File: src/rtl/clint_rtc_pkg.sv
// ---------------------------------------------------------------------------
// clint_rtc_pkg
// Shared helpers for the CLINT RTC generator: derivation of the phase
// increment from clock/RTC frequencies and the largest legal increment.
// Also used by the testbench as the reference for the default increment.
// ---------------------------------------------------------------------------
`timescale 1ns/1ps
package clint_rtc_pkg;

    // floor(2 * rtc_hz * 2^acc_w / clk_hz). The factor of two is because one
    // accumulator wrap produces one rtc_o edge, i.e. half an RTC period.
    function automatic logic [127:0] calc_rtc_inc(input logic [127:0] clk_hz,
                                                  input logic [127:0] rtc_hz,
                                                  input int           acc_w);
        logic [127:0] num;
        num = (rtc_hz << 1) << acc_w;
        return num / clk_hz;
    endfunction

    // Largest increment that still keeps every rtc_o level >= 2 aclk cycles.
    function automatic logic [127:0] RTC_INC_MAX(input int acc_w);
        return 128'(1) << (acc_w - 1);
    endfunction

endpackage

File: src/rtl/clint_rtc_gen.sv
// ---------------------------------------------------------------------------
// clint_rtc_gen
// Phase-accumulator NCO producing the RTC square wave for the CLINT rtc input.
// Each accumulator carry toggles rtc_o; rising edges are flagged and counted.
//
// Ports
//   aclk        clock
//   aresetn     asynchronous active-low reset
//   en_i        generator enable (low: phase and rtc_o cleared, count held)
//   halt_i      debug freeze, holds all state; wins over en_i
//   inc_load_i  load inc_i (saturated) into the increment register
//   inc_i       new increment value
//   inc_o       current increment register
//   rtc_o       RTC square wave
//   rtc_rise_o  one-cycle pulse on the cycle rtc_o goes 0->1
//   rtc_cnt_o   number of rtc_o rising edges since reset (wraps)
// ---------------------------------------------------------------------------
`timescale 1ns/1ps
module clint_rtc_gen
    import clint_rtc_pkg::*;
#(
    parameter int CLK_FREQ_HZ = 50000000,
    parameter int RTC_FREQ_HZ = 1000000,
    parameter int ACC_WIDTH   = 32,
    parameter int CNT_WIDTH   = 64
) (
    input  logic                 aclk,
    input  logic                 aresetn,
    input  logic                 en_i,
    input  logic                 halt_i,
    input  logic                 inc_load_i,
    input  logic [ACC_WIDTH-1:0] inc_i,
    output logic [ACC_WIDTH-1:0] inc_o,
    output logic                 rtc_o,
    output logic                 rtc_rise_o,
    output logic [CNT_WIDTH-1:0] rtc_cnt_o
);

    localparam logic [127:0] INC_DEFAULT_W =
        calc_rtc_inc(128'(CLK_FREQ_HZ), 128'(RTC_FREQ_HZ), ACC_WIDTH);
    localparam logic [127:0] INC_MAX_W = RTC_INC_MAX(ACC_WIDTH);

    localparam logic [ACC_WIDTH-1:0] INC_DEFAULT = INC_DEFAULT_W[ACC_WIDTH-1:0];
    localparam logic [ACC_WIDTH-1:0] INC_MAX     = INC_MAX_W[ACC_WIDTH-1:0];

    // A zero increment never ticks; one above half-scale would allow
    // single-cycle rtc_o levels that the CLINT synchroniser can miss.
    if (INC_DEFAULT_W == 128'd0 || INC_DEFAULT_W > INC_MAX_W) begin : g_inc_range
        $error("clint_rtc_gen: default increment %0d outside 1..%0d",
               INC_DEFAULT_W, INC_MAX_W);
    end

    function automatic logic [ACC_WIDTH-1:0] sat_inc(input logic [ACC_WIDTH-1:0] v);
        return (v > INC_MAX) ? INC_MAX : v;
    endfunction

    logic [ACC_WIDTH-1:0] acc_p1;
    logic [ACC_WIDTH-1:0] inc_p1;
    logic [ACC_WIDTH:0]   sum_p0;

    // ---- stage 0: phase add, MSB is the carry that toggles rtc_o ----
    assign sum_p0 = {1'b0, acc_p1} + {1'b0, inc_p1};

    // ---- stage 1: registered phase, wave, edge pulse and counter ----
    always_ff @(posedge aclk or negedge aresetn) begin
        if (!aresetn) begin
            inc_p1     <= INC_DEFAULT;
            acc_p1     <= '0;
            rtc_o      <= 1'b0;
            rtc_rise_o <= 1'b0;
            rtc_cnt_o  <= '0;
        end else begin
            // The add above already uses the old increment in a load cycle.
            if (inc_load_i) begin
                inc_p1 <= sat_inc(inc_i);
            end

            if (halt_i) begin
                rtc_rise_o <= 1'b0;
            end else if (!en_i) begin
                acc_p1     <= '0;
                rtc_o      <= 1'b0;
                rtc_rise_o <= 1'b0;
            end else begin
                acc_p1     <= sum_p0[ACC_WIDTH-1:0];
                rtc_rise_o <= sum_p0[ACC_WIDTH] & ~rtc_o;
                if (sum_p0[ACC_WIDTH]) begin
                    rtc_o <= ~rtc_o;
                    if (!rtc_o) begin
                        rtc_cnt_o <= rtc_cnt_o + CNT_WIDTH'(1);
                    end
                end
            end
        end
    end

    assign inc_o = inc_p1;

endmodule
File: config.mk
export PLATFORM = ihp-sg13g2
export DESIGN_NAME = clint_rtc_gen
export DESIGN_NICKNAME = d
export VERILOG_FILES = /design/src/rtl/clint_rtc_pkg.sv /design/src/rtl/clint_rtc_gen.sv
export SDC_FILE = /design/constraint.sdc
export NUM_CORES = 1
export LEC_CHECK = 0
export CAP_MARGIN = 40
export CORE_MARGIN = 20
export CORE_UTILIZATION = 57
export CTS_CLUSTER_DIAMETER = 60
export DETAILED_ROUTE_END_ITERATION = 12
export DONT_BUFFER_PORTS = 1
export PLACE_DENSITY = 0.75
export SYNTH_ARGS = -nofsm -noshare
export SYNTH_HDL_FRONTEND = slang
export SYNTH_SLANG_ARGS = --single-unit
File: constraint.sdc
create_clock -name aclk -period 2.9 [get_ports aclk]
set_input_delay 0.29 -clock aclk [delete_from_list [all_inputs] [get_ports aclk]]
set_output_delay 0.29 -clock aclk [all_outputs]
set_load 0.1 [all_outputs]
File: ihp-sg13g2_excerpts/config.mk
# Excerpt of ihp-sg13g2/config.mk
# The design's config.mk overrides what is set with ?=.
export DONT_USE_CELLS += \
sg13g2_lgcp_1 \
sg13g2_sighold \
sg13g2_slgcp_1 \
sg13g2_dfrbp_2
export IO_PLACER_V ?= Metal2
export IO_PLACER_H ?= Metal3
export MIN_ROUTING_LAYER    ?= Metal2
export MAX_ROUTING_LAYER    ?= Metal5
File: ihp-sg13g2_excerpts/tech.lef
# Excerpt of ihp-sg13g2/lef/sg13g2_tech.lef
LAYER Metal1
  TYPE ROUTING ;
  DIRECTION HORIZONTAL ;
  PITCH 0.42 ;
  WIDTH 0.16 ;
END Metal1
LAYER Metal2
  TYPE ROUTING ;
  DIRECTION VERTICAL ;
  PITCH 0.48 ;
  WIDTH 0.20 ;
END Metal2
LAYER Metal3
  TYPE ROUTING ;
  DIRECTION HORIZONTAL ;
  PITCH 0.42 ;
  WIDTH 0.20 ;
END Metal3
LAYER Metal4
  TYPE ROUTING ;
  DIRECTION VERTICAL ;
  PITCH 0.48 ;
  WIDTH 0.20 ;
END Metal4
LAYER Metal5
  TYPE ROUTING ;
  DIRECTION HORIZONTAL ;
  PITCH 0.42 ;
  WIDTH 0.20 ;
END Metal5
# Excerpt of ihp-sg13g2/lef/sg13g2_stdcell.lef
SITE CoreSite
  CLASS CORE ;
  SIZE 0.48 BY 3.78 ;
END CoreSite
File: ihp-sg13g2_excerpts/setRC.tcl
# Excerpt of ihp-sg13g2/setRC.tcl
# Resistance in kohm and capacitance in pF, per um of wire. Final timing uses extracted values instead.
set_layer_rc -layer Metal2 -resistance 2.53519E-03 -capacitance 1.69121E-04
set_layer_rc -layer Metal3 -resistance 1.54329E-03 -capacitance 1.82832E-04
set_layer_rc -layer Metal4 -resistance 6.31424E-04 -capacitance 1.66454E-04
set_layer_rc -layer Metal5 -resistance 6.84051E-04 -capacitance 8.57431E-05
set_wire_rc -signal -resistance 2.07259E-03 -capacitance 1.73072E-04
set_wire_rc -clock -resistance 2.48603E-03 -capacitance 1.44812E-04
File: ihp-sg13g2_excerpts/cells.lib
/* An excerpt, not the whole library; the values are those that the flow read. It holds, for a
   selection of cell families, the type with the most instances after synthesis of run 1. It also
   covers part of the worst setup path after layout of run 1. Some of that path's arcs have their
   delay table, in full. The other tables are samples, cut to their first index points. Other cells,
   attributes and tables are omitted. */
/* ihp-sg13g2/lib/sg13g2_stdcell_typ_1p20V_25C.lib */
library (sg13g2_stdcell_typ_1p20V_25C) {
  delay_model : table_lookup;
  capacitive_load_unit (1,pf);
  leakage_power_unit : "1pW";
  time_unit : "1ns";
  voltage_unit : "1V";
  nom_temperature : 25;
  nom_voltage : 1.2;
  operating_conditions (sg13g2_stdcell_typ_1p20V_25C) {
    process : 1;
    temperature : 25;
    voltage : 1.2;
  }
  power_lut_template (POWER_7x7ds1) {
    variable_1 : input_transition_time;
    variable_2 : total_output_net_capacitance;
  }
  lu_table_template (TIMING_DELAY_7x7ds1) {
    variable_1 : input_net_transition;
    variable_2 : total_output_net_capacitance;
  }
  power_lut_template (passive_POWER_7x1ds1) {
    variable_1 : input_transition_time;
  }
  cell (sg13g2_a21o_1) {
    area : 12.7008;
    cell_leakage_power : 158.296;
    pin (X) {
      direction : "output";
      function : "((A1*A2)+B1)";
      max_capacitance : 0.3;
    }
    pin (A1) {
      direction : "input";
      capacitance : 0.00271758;
      rise_capacitance : 0.00270998;
      fall_capacitance : 0.00272519;
    }
    pin (A2) {
      direction : "input";
      capacitance : 0.00280734;
      rise_capacitance : 0.00285139;
      fall_capacitance : 0.00276328;
    }
    pin (B1) {
      direction : "input";
      capacitance : 0.00263163;
      rise_capacitance : 0.00269596;
      fall_capacitance : 0.00256731;
    }
  }
  cell (sg13g2_and4_2) {
    area : 16.3296;
    pin (X) {
      direction : "output";
      function : "(A*B*C*D)";
      max_capacitance : 0.6;
      timing () {
        related_pin : "D";
        timing_sense : positive_unate;
        timing_type : combinational;
        cell_rise (TIMING_DELAY_7x7ds1) {
          index_1 ("0.0186, 0.0966, 0.174, 0.3294, 0.6408, 1.263, 2.5074");
          index_2 ("0.001, 0.0468, 0.078, 0.1296, 0.216, 0.36, 0.6");
          values ( \
            "0.16799, 0.266941, 0.314442, 0.387928, 0.509749, 0.708489, 1.0411", \
            "0.1966, 0.295924, 0.343739, 0.417784, 0.538429, 0.738523, 1.07079", \
            "0.218312, 0.318436, 0.366087, 0.440165, 0.56105, 0.760889, 1.09361", \
            "0.252832, 0.35552, 0.403629, 0.478143, 0.599036, 0.798832, 1.13134", \
            "0.306838, 0.415002, 0.4644, 0.538597, 0.659594, 0.859599, 1.19227", \
            "0.383453, 0.502926, 0.553567, 0.629666, 0.751062, 0.950741, 1.28347", \
            "0.485595, 0.62629, 0.683185, 0.76286, 0.88849, 1.08699, 1.41888" \
          );
        }
      }
    }
    pin (A) {
      direction : "input";
      capacitance : 0.00237367;
      rise_capacitance : 0.00236495;
      fall_capacitance : 0.0023824;
    }
    pin (B) {
      direction : "input";
      capacitance : 0.00249258;
      rise_capacitance : 0.00253172;
      fall_capacitance : 0.00245345;
    }
    pin (C) {
      direction : "input";
      capacitance : 0.00249039;
      rise_capacitance : 0.00253879;
      fall_capacitance : 0.00244199;
    }
    pin (D) {
      direction : "input";
      capacitance : 0.0024971;
      rise_capacitance : 0.00255491;
      fall_capacitance : 0.00243929;
    }
  }
  cell (sg13g2_dfrbpq_1) {
    area : 48.9888;
    cell_leakage_power : 510.516;
    pin (Q) {
      direction : "output";
      function : "IQ";
      max_capacitance : 0.3;
    }
    pin (CLK) {
      direction : "input";
      capacitance : 0.00276968;
      rise_capacitance : 0.00296935;
      fall_capacitance : 0.00253673;
      internal_power () {
        rise_power (passive_POWER_7x1ds1) {
          index_1 ("0.0186, 0.0966, 0.174");
          values ( \
            "0.0110468, 0.0106605, 0.0106869" \
          );
        }
      }
    }
    pin (D) {
      direction : "input";
      capacitance : 0.00141962;
      rise_capacitance : 0.00140953;
      fall_capacitance : 0.00142972;
    }
    pin (RESET_B) {
      direction : "input";
      capacitance : 0.00508666;
      rise_capacitance : 0.00509659;
      fall_capacitance : 0.00507838;
    }
    ff (IQ,IQN) {
      clear : "RESET_B'";
      clocked_on : "CLK";
      next_state : "D";
    }
  }
  cell (sg13g2_inv_1) {
    area : 5.4432;
    cell_leakage_power : 63.0032;
    pin (Y) {
      direction : "output";
      function : "!(A)";
      max_capacitance : 0.3;
    }
    pin (A) {
      direction : "input";
      capacitance : 0.00286745;
      rise_capacitance : 0.0029192;
      fall_capacitance : 0.00281571;
    }
  }
  cell (sg13g2_nand2_1) {
    area : 7.2576;
    cell_leakage_power : 81.2456;
    pin (Y) {
      direction : "output";
      function : "!(A*B)";
      max_capacitance : 0.3;
    }
    pin (A) {
      direction : "input";
      capacitance : 0.00288593;
      rise_capacitance : 0.00292764;
      fall_capacitance : 0.00284422;
    }
    pin (B) {
      direction : "input";
      capacitance : 0.00297812;
      rise_capacitance : 0.00309603;
      fall_capacitance : 0.0028602;
    }
  }
  cell (sg13g2_nand2_2) {
    area : 10.8864;
    pin (Y) {
      direction : "output";
      function : "!(A*B)";
      max_capacitance : 0.6;
      timing () {
        related_pin : "B";
        timing_sense : negative_unate;
        timing_type : combinational;
        cell_fall (TIMING_DELAY_7x7ds1) {
          index_1 ("0.0186, 0.0966, 0.174, 0.3294, 0.6408, 1.263, 2.5074");
          index_2 ("0.001, 0.0468, 0.078, 0.1296, 0.216, 0.36, 0.6");
          values ( \
            "0.0335398, 0.133185, 0.199677, 0.309473, 0.493418, 0.799786, 1.31017", \
            "0.0573555, 0.170153, 0.237361, 0.347459, 0.53152, 0.838136, 1.34871", \
            "0.0707263, 0.201703, 0.271956, 0.383336, 0.567648, 0.874229, 1.38559", \
            "0.0874377, 0.253501, 0.332187, 0.450887, 0.638709, 0.946017, 1.45676", \
            "0.109149, 0.33448, 0.431088, 0.567201, 0.771483, 1.08904, 1.60204", \
            "0.141235, 0.454795, 0.580609, 0.752435, 0.993675, 1.34648, 1.8855", \
            "0.190172, 0.620193, 0.797667, 1.02807, 1.33693, 1.76615, 2.37824" \
          );
        }
      }
    }
    pin (A) {
      direction : "input";
      capacitance : 0.00559162;
      rise_capacitance : 0.00568422;
      fall_capacitance : 0.00549903;
    }
    pin (B) {
      direction : "input";
      capacitance : 0.00571313;
      rise_capacitance : 0.00595231;
      fall_capacitance : 0.00547395;
    }
  }
  cell (sg13g2_xnor2_1) {
    area : 14.5152;
    cell_leakage_power : 194.767;
    pin (Y) {
      direction : "output";
      function : "!(A^B)";
      max_capacitance : 0.3;
      internal_power () {
        related_pin : "B";
        rise_power (POWER_7x7ds1) {
          index_1 ("0.0186, 0.0966, 0.174");
          index_2 ("0.001, 0.0234");
          values ( \
            "0.00795466, 0.0079216", \
            "0.00761747, 0.00777512", \
            "0.00762305, 0.00778906" \
          );
        }
      }
    }
    pin (A) {
      direction : "input";
      capacitance : 0.00562179;
      rise_capacitance : 0.00565498;
      fall_capacitance : 0.0055886;
    }
    pin (B) {
      direction : "input";
      capacitance : 0.00508831;
      rise_capacitance : 0.00510961;
      fall_capacitance : 0.00506701;
    }
  }
}
# ---- Word level (Yosys, flattened, before mapping)
# Index checks and enable logic that the tools add are counted.
dict set report classes {
  add_sub_neg 2
  order_cmp 1
  eq_ne 1
  muxes 6
  n_bitwise 3
  n_reduce_logical 2
}
# op n
set op_table {}
lappend op_table {{$add A64 B1 Y64 const B} 1}
lappend op_table {{$mux W32} 2}
lappend op_table {{$add A32 B32 Y33} 1}
lappend op_table {{$gt A32 B32 Y1 const B} 1}
lappend op_table {{$mux W1} 4}
lappend op_table {{$reduce_and A4 Y1} 1}
lappend op_table {{$ne A2 B1 Y1 const B} 1}
lappend op_table {{$not A1 Y1} 2}
lappend op_table {{$reduce_and A2 Y1} 1}
lappend op_table {{$and A1 B1 Y1} 1}
dict set report totals {
  ff_bits 130
  in_bits 37
  output_inout_bits 98
}

# ---- Depth between registers and ports, before layout
# Gate-level depths: netlist of run 1.
dict set report logic_depth {
  word_depth 4
  ltp_mapped 17
}

# ---- Worst setup path after synthesis of run 1
# Ideal clock, no wire load.
dict set report synth_path {
  kind {reg2reg}
  startpoint {register rtc_cnt_o[2]}
  endpoint {register rtc_cnt_o[63]}
  setup_ps 137
  t_arrival_ps 2561
  t_required_ps 2763
  path_slack_ps 202
  stages_incl_launch_ff 13
  path_cell_list {dfrbpq_1 > nand3_1 > nor4_2 > nand4_1 > nor2_2 > and4_2 > nand3_1 > nor4_2 > nand2_2 > nor4_2 > and4_1 > nand3_1 > xnor2_1}
}
dict set report synth_via {
  elab_chain_cells 1
}
# element line_no
set synth_lines {}
lappend synth_lines {{start, declared} clint_rtc_gen.sv:36} ;# output logic [CNT_WIDTH-1:0] rtc_cnt_o
lappend synth_lines {{start signal, assigned} clint_rtc_gen.sv:90} ;# rtc_cnt_o <= rtc_cnt_o + CNT_WIDTH'(1);
lappend synth_lines {{$add A64 B1 Y64} clint_rtc_gen.sv:90}
# Every way passes these cells.
# A chain may end at the register's enable or synchronous reset.

# ---- Worst setup path after layout of run 1
dict set report layout_path {
  startpoint {register rtc_cnt_o[4]}
  endpoint {register rtc_cnt_o[63]}
}
# Same word-level chain as after synthesis.

# ---- Use of the excerpt's cells after synthesis of run 1
# cell_type n total_area_um2
set synth_cell_usage {}
lappend synth_cell_usage {dfrbpq_1 130 6368.5}
lappend synth_cell_usage {xnor2_1 75 1088.6}
lappend synth_cell_usage {inv_1 73 397.4}
lappend synth_cell_usage {nand2_1 53 384.7}
lappend synth_cell_usage {a21o_1 51 647.7}
lappend synth_cell_usage {nand2_2 2 21.8}
lappend synth_cell_usage {and4_2 1 16.3}
lappend synth_cell_usage {{types not in the excerpt (26)} 459 4500.3}
lappend synth_cell_usage {{all cells} 844 13425.4}

# ---- Slew, load and delay along the final worst setup path of run 1
# With extracted wires. A load is pins plus wire; the timer also models wire resistance, so a delay can differ from the table's value at that load.
dict set report layout_path_start {
  kind {reg2reg}
  launch_clock_arrival_ns 0.3625
}
# cell_type arc edges wire_delay_in_ns input_transition_ns load_cap_pF arc_delay_ns t_out_ns
set layout_arcs {}
lappend layout_arcs {dfrbpq_1 {CLK -> Q} {rise -> rise} 0.0000 0.0219 0.0096 0.1828 0.5454}
lappend layout_arcs {nand3_1 {C -> Y} {rise -> fall} 0.0001 0.0485 0.0179 0.1708 0.7162}
lappend layout_arcs {nor4_2 {B -> Y} {fall -> rise} 0.0002 0.1675 0.0249 0.2930 1.0095}
lappend layout_arcs {nand4_1 {D -> Y} {rise -> fall} 0.0003 0.2620 0.0091 0.2118 1.2216}
lappend layout_arcs {nor2_2 {B -> Y} {fall -> rise} 0.0001 0.1438 0.0127 0.1064 1.3282}
lappend layout_arcs {and4_2 {D -> X} {rise -> rise} 0.0001 0.0872 0.0140 0.2213 1.5496}
lappend layout_arcs {nand3_1 {C -> Y} {rise -> fall} 0.0001 0.0613 0.0197 0.1864 1.7362}
lappend layout_arcs {nor4_2 {C -> Y} {fall -> rise} 0.0002 0.1810 0.0255 0.2852 2.0215}
lappend layout_arcs {nand2_2 {B -> Y} {rise -> fall} 0.0004 0.2709 0.0060 0.0979 2.1198}
lappend layout_arcs {nor4_2 {D -> Y} {fall -> rise} 0.0000 0.0994 0.0057 0.1156 2.2355}
lappend layout_arcs {buf_2 {A -> X} {rise -> rise} 0.0000 0.1238 0.0309 0.1483 2.3838}
lappend layout_arcs {buf_8 {A -> X} {rise -> rise} 0.0011 0.0743 0.0267 0.0929 2.4778}
lappend layout_arcs {and4_1 {B -> X} {rise -> rise} 0.0006 0.0286 0.0135 0.1776 2.6560}
lappend layout_arcs {nand3_1 {C -> Y} {rise -> fall} 0.0001 0.0774 0.0061 0.1084 2.7645}
lappend layout_arcs {xnor2_1 {B -> Y} {fall -> fall} 0.0000 0.1458 0.0020 0.1215 2.8861}
dict set report layout_path_end {
  t_arrival_ns 2.8861
  t_required_ns 3.1280
  path_slack_ns 0.2419
}

==> reports/metrics.yaml, run 1 <==
routing:
  antenna_left: 0
  wire_per_inst_um: 29.5
  drt-total-wl_mm: 27.7
  drt-pass1-iter-count: 5
  via_per_inst: 6.78
  vias: 6358
  post-route-drc-count: 0
  drtIter0Drc: 497
sta:
  slew_viol_final: 0
  timing.fmax_ghz: 0.376
  whs_ns: 0.00804
  setup_violations: 0
  worst_slew_pin_slew_ns: 0.568
  final_hold_viol_count: 0
  max_slew_margin_pct: 77.4
  post-route-period-util_pct: 91.7
  clock_skew_ns: 0.00831
  fin_tns_setup_ns: 0
  min_period_ns: 2.66
  fanout_violations: 1
  rsz0062_at_grt: "no"
clock_network:
  path_clk_slew_ns: 0.02
  clock-sinks: 130
  htreeDepth: 5
  clk_path_buf_depth: 3
  numCtsBuffers: 49
  clockRootBuffer: "buf_8"
  cts_tree: "built"
  insertion_delay_ns: 0.37
floorplanning:
  die_x_um: 193
  rows: 39
  core_um2: 22600
  tap_cells: 0
  dieArea_um2: 37400
  start_util_pct: 59.5
  num_io_pins: 135
  die_y_um: 193
critical_path:
  cp_slowest_cell: "nor4_2"
  critPathTopFamily: "simple AND/OR/NAND/NOR gates"
  crit_chain: "nand3_1 -> nor4_2 -> nand4_1 -> nor2_2 -> and4_2 -> nand3_1 -> nor4_2 -> nand2_2 -> nor4_2 -> buf_2 -> buf_8 -> and4_1 -> nand3_1 -> xnor2_1"
  crit_required_ns: 3.13
  cp-start-kind: "register"
  critical_path_class: "register to register"
  cp.arrival_ns: 2.89
  slowest_delay_ns: 0.29
  path_buf_inv: 2
  crit_fanout: 6
  crit_path_end_kind: "register"
status:
  status: "complete, but fails checks"
  violations: "max-fanout violations"
finish:
  antenna-diode-count: 0
  finalNetCount: 975
  area_growth_pct: 14.7
  nFillCells: 992
  finalInstanceArea_um2: 15400
  layout-drive-gt1-share_pct: 7.25
  final_cells: 938
global_routing:
  grt_max_degree: 131
  antenna_found_initial: 0
  grt_pass1_vias: 6135
  grt_use_total_pct: 9.83
  overflow: 0
  grt_first_pass_wirelength_mm: 42.2
logic_synthesis:
  synth_warnings: 1
  ys_types: 33
  avgSynthCellArea_um2: 15.9
  synth_ff_type: "dfrbpq_1"
  synth-seq-cells: 130
  syn-instance-count: 844
  seq_area_frac_synth_pct: 47.4
  syn_area_um2: 13400
  synth_fp_nets: 881
place:
  hpwl_mm: 20.0
  post_dp_cell_area_um2: 13600
  gp_congestion: 0.561
  placedCellCount: 869
  portBuffers: 0
power:
  cellPowerDensity_nw_per_um2: 367
  power_leakage_nw: 563
  vdd_drop_max_mv: 4.94
flow_run:
  maxCapViolCount: 0
worst_hold_path:
  hold_class: "input pin to register"
cell usage after synthesis (22+ instances only):
cell,instances,area [um2]
nor2_1,47,341
nand4_1,24,261
xnor2_1,75,1090
inv_1,73,397
o21ai_1,47,426
a22oi_1,32,347
nor3_1,41,372
nand2_1,53,385
xor2_1,22,319
a21oi_1,35,318
nand3_1,30,272
buf_1,45,327
dfrbpq_1,130,6370
a21o_1,51,648
area by class of cell:
type,count,area (um2),share of cell area [%]
clock buffers,49,1500,9.77
clock inverters,2,10.9,0.0707
inverters,73,397,2.58
multi-input cells,586,6260,40.6
flip-flops and latches,130,6370,41.3
repair buffers,98,862,5.60
kinds of logic after synthesis:
family	Yosys count	share of synthesized area, %
xor gates and xnor gates	97	10.5
AOI/OAI and AO/OA	177	14.2
and+or+nand+nor	308	21.2
buffers and inverters	128	6.11
DFF	130	47.4
muxes	4	0.541
per-stage QoR:
stage,power [W],util [%],worst slack [ns]
finish,0.00566,68.2,0.242
floorplan,0.00326,-,0.202
global placement,0.00333,60.2,0.177
global route,0.00583,68.2,0.0145
CTS,0.00566,67.9,0.0381
detailed placement,0.00336,60.2,0.112
worst reg2reg max path: stages (launching register included):
cell      delay [ns]
dfrbpq_1        0.18
nand3_1         0.17
nor4_2          0.29
nand4_1         0.21
nor2_2          0.11
and4_2          0.22
nand3_1         0.19
nor4_2          0.29
nand2_2         0.10
nor4_2          0.12
buf_2           0.15
buf_8           0.09
and4_1          0.18
nand3_1         0.11
xnor2_1         0.12
what timing repair did:
| action | 4_1_cts | 5_1_grt |
|---|---|---|
| hold buffers | 13 | 0 |
| endpoints found under the setup margin | 0 | 29 |
| gates resized for setup | 0 | 4 |
| setup buffers | 0 | 5 |
| endpoints found under the hold margin | 13 | 0 |
worst paths after layout:
kind                       slack [ns]             to         start  cells past startpoint
max                              0.24  rtc_cnt_o[63]  rtc_cnt_o[4]                     14
max in group asynchronous        2.77     acc_p1[15]       aresetn                      0
min reg2reg                      0.32      acc_p1[0]     acc_p1[0]                      1
max reg2reg                      0.24  rtc_cnt_o[63]  rtc_cnt_o[4]                     14
min in group asynchronous        0.04   rtc_cnt_o[1]       aresetn                      0
min                             0.008       inc_o[7]    inc_load_i                      1
placed cells by master (no fill, tap or decap), types with 32 or more instances in the layout:
cell | Yosys | final
buf_1 | 45 | 78
xnor2_1 | 75 | 75
o21ai_1 | 47 | 47
dfrbpq_1 | 130 | 130
a22oi_1 | 32 | 32
nor3_1 | 41 | 41
inv_1 | 73 | 75
a21oi_1 | 35 | 35
nand2_1 | 53 | 53
a21o_1 | 51 | 51
buf_8 | 0 | 34
nor2_1 | 47 | 47
per-layer routing:
metal,vias up,track usage (%),wire length [um]
Metal1,3179,-,-
Metal2,2969,25.9,15000
Metal3,208,14.4,11400
Metal4,2,0.313,1340
Metal5,-,0,2
flip-flops by register name (all words and copies together) (netlist names):
name	count
acc_p1	32
inc_o	32
rtc_cnt_o	64
rtc_o	1
rtc_rise_o	1
where the power goes:
| part | switching, W | internal (W) | total (W) |
|---|---|---|---|
| clock network | 0.000657 | 0.00163 | 0.00229 |
| registers | 0.000143 | 0.00259 | 0.00273 |
| logic | 0.000418 | 0.000216 | 0.000634 |
| total | 0.00122 | 0.00444 | 0.00566 |
(Power assumes the default switching activity.)
==> run 2: changes to the inputs <==
- CORE_UTILIZATION: 57 -> 50
- PLACE_DENSITY: 0.75 -> 0.67
==> reports/metrics.yaml, run 2 (synthesis results as in run 1) <==
status:
  status: "complete, but fails checks"
  violations: "max-fanout violations"
global_routing:
  grt_pass1_vias: 6179
  grt_first_pass_wirelength_mm: 43.0
  grt_use_total_pct: 8.80
  grt_max_degree: 131
  overflow: 0
  antenna_found_initial: 0
sta:
  post-route-period-util_pct: 91.9
  clock_skew_ns: 0.0124
  min_period_ns: 2.66
  fanout_violations: 1
  timing.fmax_ghz: 0.375
  max_slew_margin_pct: 78.0
  worst_slew_pin_slew_ns: 0.552
  final_hold_viol_count: 0
  fin_ws_ns: 0.236
  setup_violations: 0
  slew_viol_final: 0
  whs_ns: 0.0248
place:
  gp_congestion: 0.565
  dpl_worst_slack_ns: 0.0735
  hpwl_mm: 20.2
  post_dp_cell_area_um2: 13500
  portBuffers: 0
finish:
  final_cell_mix: "dfrbpq_1, inv_1, xnor2_1"
  finalNetCount: 968
  layout_commonest_cell: "dfrbpq_1"
  antenna-diode-count: 0
  finalInstanceArea_um2: 15300
  utilization_pct: 59.0
  regMostFlops: "rtc_cnt_o"
  layout-drive-gt1-share_pct: 7.09
  area_growth_pct: 14.2
  largest_reg_flops: 64
power:
  combPwrFrac_pct: 11.2
  p_sw_share_pct: 21.5
  vdd_drop_max_mv: 4.96
  p_int_w: 0.00444
  power_leakage_nw: 765
  cellPowerDensity_nw_per_um2: 369
  switching_power_w: 0.00121
  pwr-share-seq_pct: 48.3
  clock_power_share_pct: 40.5
  power.total_w: 0.00566
floorplanning:
  die_y_um: 204
  rows: 42
  start_util_pct: 51.7
  dieArea_um2: 41600
  num_io_pins: 135
  tap_cells: 0
  die_x_um: 204
  core_um2: 26000
clock_network:
  clock-sinks: 130
  clk_path_buf_depth: 3
  path_clk_slew_ns: 0.02
  htreeDepth: 5
  insertion_delay_ns: 0.37
  cts_tree: "built"
  numCtsBuffers: 49
  clockRootBuffer: "buf_8"
routing:
  via_per_inst: 6.71
  wire_per_inst_um: 30.0
  wl_metal2_mm: 14.7
  post-route-drc-count: 0
  wl_metal3_mm: 12.0
  wl_metal4_mm: 1.11
  drtIter0Drc: 339
  antenna_left: 0
  drt-pass1-iter-count: 4
  drt-total-wl_mm: 27.9
  vias: 6249
critical_path:
  cp.arrival_ns: 2.90
  cp-start-kind: "register"
  crit_required_ns: 3.13
  crit_path_end_kind: "register"
  critical_path_class: "register to register"
  crit_fanout: 5
flow_run:
  maxCapViolCount: 0
worst_hold_path:
  hold_class: "input pin to register"
run 2: path summary, 6_finish.rpt:
path,endpoint,slack (ns),cells after the start,startpoint
max,rtc_cnt_o[63],0.24,12,rtc_cnt_o[3]
max in group asynchronous,acc_p1[11],2.78,0,aresetn
max reg2reg,rtc_cnt_o[63],0.24,12,rtc_cnt_o[3]
min,inc_o[7],0.02,1,inc_load_i
min reg2reg,acc_p1[0],0.32,1,acc_p1[0]
min in group asynchronous,rtc_cnt_o[9],0.03,0,aresetn
run 2: final cells by class:
| cell class | count | area, um2 |
|---|---|---|
| clock inverters | 2 | 10.9 |
| inverters | 73 | 397 |
| flip-flops and latches | 130 | 6370 |
| clock buffers | 49 | 1500 |
| fillers | 1349 | 10700 |
| repair buffers | 91 | 809 |
| multi-input cells | 586 | 6240 |
run 2: timing repair:
item,4_1_cts,5_1_grt
setup buffers,0,2
hold buffers,11,4
endpoints found under the hold margin,11,4
setup endpoints to repair,0,43
resized for setup,0,1
run 2: worst max-delay path: stages (launching register included):
cell and delay (ns):
dfrbpq_1 0.18, nand3_1 0.18, nor4_2 0.31, nand4_1 0.19, nor2_2 0.10, and4_2 0.22, nand3_1 0.17, nor4_2 0.27
nand2_2 0.10, nor4_2 0.30, and4_1 0.28, nand3_1 0.11, xnor2_1 0.12
run 2: power by group through the flow:
stage	logic (W)	clock network (W)	registers, W
floorplan	0.000462	0	0.00280
global route	0.000685	0.00240	0.00275
CTS	0.000628	0.00231	0.00273
global placement	0.000596	0	0.00274
finish	0.000634	0.00229	0.00273
detailed placement	0.000613	0	0.00275
run 2: routing by layer:
metal	share of wire, %	up-vias	GRT usage, %
Metal3	43	161	13.7
Metal5	0	-	0
Metal1	-	3173	-
Metal2	53	2915	22.2
Metal4	4.0	0	0.201
run 2: stage by stage:
step,instances,TNS (ns)
finish,931,0
global route,931,-0.00295
CTS,925,0
detailed placement,863,0
global placement,863,0
floorplan,844,0
==> run 3: changes to the inputs <==
- ABC_AREA: default -> 1
==> reports/metrics.yaml, run 3 <==
status:
  status: "complete, but fails checks"
  violations: "max-fanout violations, negative setup slack"
routing:
  antenna_left: 0
  vias: 7333
  post-route-drc-count: 0
  via_per_inst: 5.90
  drt-pass1-iter-count: 4
  wire_per_inst_um: 24.6
  drt-total-wl_mm: 30.5
  drtIter0Drc: 400
clock_network:
  cts_tree: "built"
  clock-sinks: 130
  numCtsBuffers: 49
  path_clk_slew_ns: 0.02
  htreeDepth: 5
  clockRootBuffer: "buf_8"
  clk_path_buf_depth: 3
  insertion_delay_ns: 0.37
finish:
  area_growth_pct: 34.7
  finalNetCount: 1277
  layout_commonest_cell: "buf_1"
  utilization_pct: 69.6
  final_cell_mix: "buf_1, nand2_1, dfrbpq_1"
  finalInstanceArea_um2: 18100
  antenna-diode-count: 0
  final_cells: 1243
  largest_reg_flops: 64
  regMostFlops: "rtc_cnt_o"
  layout-drive-gt1-share_pct: 16.1
sta:
  final_hold_viol_count: 0
  worst_slew_pin_slew_ns: 0.552
  min_period_ns: 3.20
  clock_skew_ns: 0.0102
  timing.fmax_ghz: 0.313
  post-route-period-util_pct: 110
  fanout_violations: 1
  setup_violations: 28
  max_slew_margin_pct: 78.0
  rsz0062_at_grt: "yes"
  slew_viol_final: 0
  fin_ws_ns: -0.295
critical_path:
  crit_fanout: 3
  cp-start-kind: "register"
  reg2regPathDepth: 26
  reg2reg_slack_ns: -0.30
  cp.arrival_ns: 3.43
  crit_path_end_kind: "register"
  rr_endpoint: "rtc_cnt_o[63]"
  critical_path_class: "register to register"
  r2r-start: "rtc_cnt_o[1]"
  crit_required_ns: 3.13
worst_hold_path:
  hold_class: "input pin to register"
  holdPathStages: 1
  whs_endpoint: "inc_o[23]"
  hold_path_startpoint: "inc_load_i"
floorplanning:
  num_io_pins: 135
  die_y_um: 204
  rows: 42
  start_util_pct: 51.7
  die_x_um: 204
  dieArea_um2: 41600
  core_um2: 26000
  tap_cells: 0
global_routing:
  overflow: 0
  grt_use_total_pct: 9.54
  grt_pass1_vias: 7168
  grt_first_pass_wirelength_mm: 46.4
  antenna_found_initial: 0
  grt_max_degree: 131
place:
  placedCellCount: 1057
  portBuffers: 0
  gp_congestion: 0.542
  hpwl_mm: 19.4
  post_dp_cell_area_um2: 14300
power:
  pwr-share-seq_pct: 46.9
  cellPowerDensity_nw_per_um2: 314
  clock_power_share_pct: 40.9
  combPwrFrac_pct: 12.2
  switching_power_w: 0.00121
  p_sw_share_pct: 21.3
  power_leakage_nw: 636
  vdd_drop_max_mv: 5.54
  p_int_w: 0.00447
logic_synthesis:
  synth-seq-cells: 130
  syn_area_um2: 13400
  synth_warnings: 1
  yosysTopAreaCell: "dfrbpq_1"
  yosys.area.top_type_share_pct: 47.4
  synth_area_leaders: "dfrbpq_1, nand2_1, o21ai_1"
  ys_top_cells_by_count: "nand2_1, dfrbpq_1, inv_1"
  synth_fp_nets: 991
  seq_area_frac_synth_pct: 47.4
  synth_ff_type: "dfrbpq_1"
  ys_types: 25
  avgSynthCellArea_um2: 14.1
  yosysMostFrequentCell: "nand2_1"
  syn-instance-count: 954
flow_run:
  maxCapViolCount: 0
-- run 3: cell types whose count changed after synthesis, moves of 29 or more --
cell,previous run,this run
a21o_1,51,4
o21ai_1,47,117
a22oi_1,32,3
nand2_1,53,211
nor3_1,41,11
xnor2_1,75,41
inv_1,73,121
-- run 3: cells by family after synthesis --
family	count (synthesis)	share of synthesized area, %
XOR/XNOR	75	8.10
buffers and inverters	153	6.63
flip-flops	130	47.4
AND/OR/NAND/NOR	424	26.1
AO/OA/AOI/OAI	172	11.8
-- run 3: worst max path at each step --
| stage | from | to | slack [ns] |
|---|---|---|---|
| after floorplan | rtc_cnt_o[1] | rtc_cnt_o[63] | -0.52 |
| after global placement | rtc_cnt_o[1] | rtc_cnt_o[63] | 0.03 |
| after detailed placement | rtc_cnt_o[1] | rtc_cnt_o[59] | -0.1 |
| after CTS | rtc_cnt_o[1] | rtc_cnt_o[63] | -0.09 |
| after global routing | rtc_cnt_o[1] | rtc_cnt_o[63] | -0.61 |
| final | rtc_cnt_o[1] | rtc_cnt_o[63] | -0.30 |
-- run 3: routing by layer --
| metal | track usage, % | part of all wire [%] | routed length, um |
|---|---|---|---|
| Metal2 | 23.1 | 51 | 15700 |
| Metal3 | 15.4 | 43 | 13200 |
| Metal4 | 0.582 | 5.4 | 1630 |
| Metal5 | 0 | 0.0065 | 2 |
-- run 3: final cells by class --
| class | count | area, um2 |
|---|---|---|
| clock buffer | 52 | 1530 |
| clock inverter | 2 | 10.9 |
| fill | 1189 | 7890 |
| inverter | 124 | 704 |
| multi-input combinational | 671 | 6510 |
| sequential | 130 | 6380 |
| timing repair buffer | 264 | 2950 |
-- run 3: power by group through the flow --
stage	sequential, W	clock, W	combinational, W
after floorplan	0.00279	0	0.000334
after global placement	0.00268	0	0.000552
after detailed placement	0.00268	0	0.000559
after CTS	0.00266	0.00234	0.000573
after global routing	0.00267	0.00243	0.000750
final	0.00267	0.00232	0.000691
-- run 3: repair_timing --
action | 4_1_cts | 5_1_grt
endpoints found under the hold margin | 9 | 4
setup buffers | 129 | 80
resized for setup | 6 | 153
pin swaps | 11 | 73
endpoints found under the setup margin | 54 | 71
hold buffers | 3 | 4
-- run 3: critical path, cell delays in order (launching register included) --
cell and delay [ns]:
dfrbpq_2 0.19, nand2_2 0.05, nor2b_2 0.08, nand2_2 0.08, nor2_2 0.09, nand2_2 0.08
nor2_2 0.08, inv_2 0.05, nor2_2 0.08, nand4_1 0.11, buf_2 0.12, nor2_2 0.08
nand3_1 0.15, nor3_2 0.14, nand4_1 0.19, inv_2 0.06, nand4_1 0.14, nor2_2 0.08
nand3_1 0.12, nor3_2 0.12, nand3_1 0.14, nor3_2 0.13, nand4_1 0.17, nor3_2 0.14
nand4_1 0.14, xor2_1 0.15, o21ai_1 0.11
-- run 3: metrics by stage --
step	setup WS, ns	total power, W	setup TNS (ns)	hold WS (ns)
floorplan	-0.519	0.00313	-2.38	0.261
global placement	0.0335	0.00323	0	0.272
detailed placement	-0.0969	0.00324	-1.10	0.277
CTS	-0.0928	0.00557	-0.762	0.000627
global route	-0.610	0.00585	-15.98	0.00682
finish	-0.295	0.00568	-1.62	0.00451
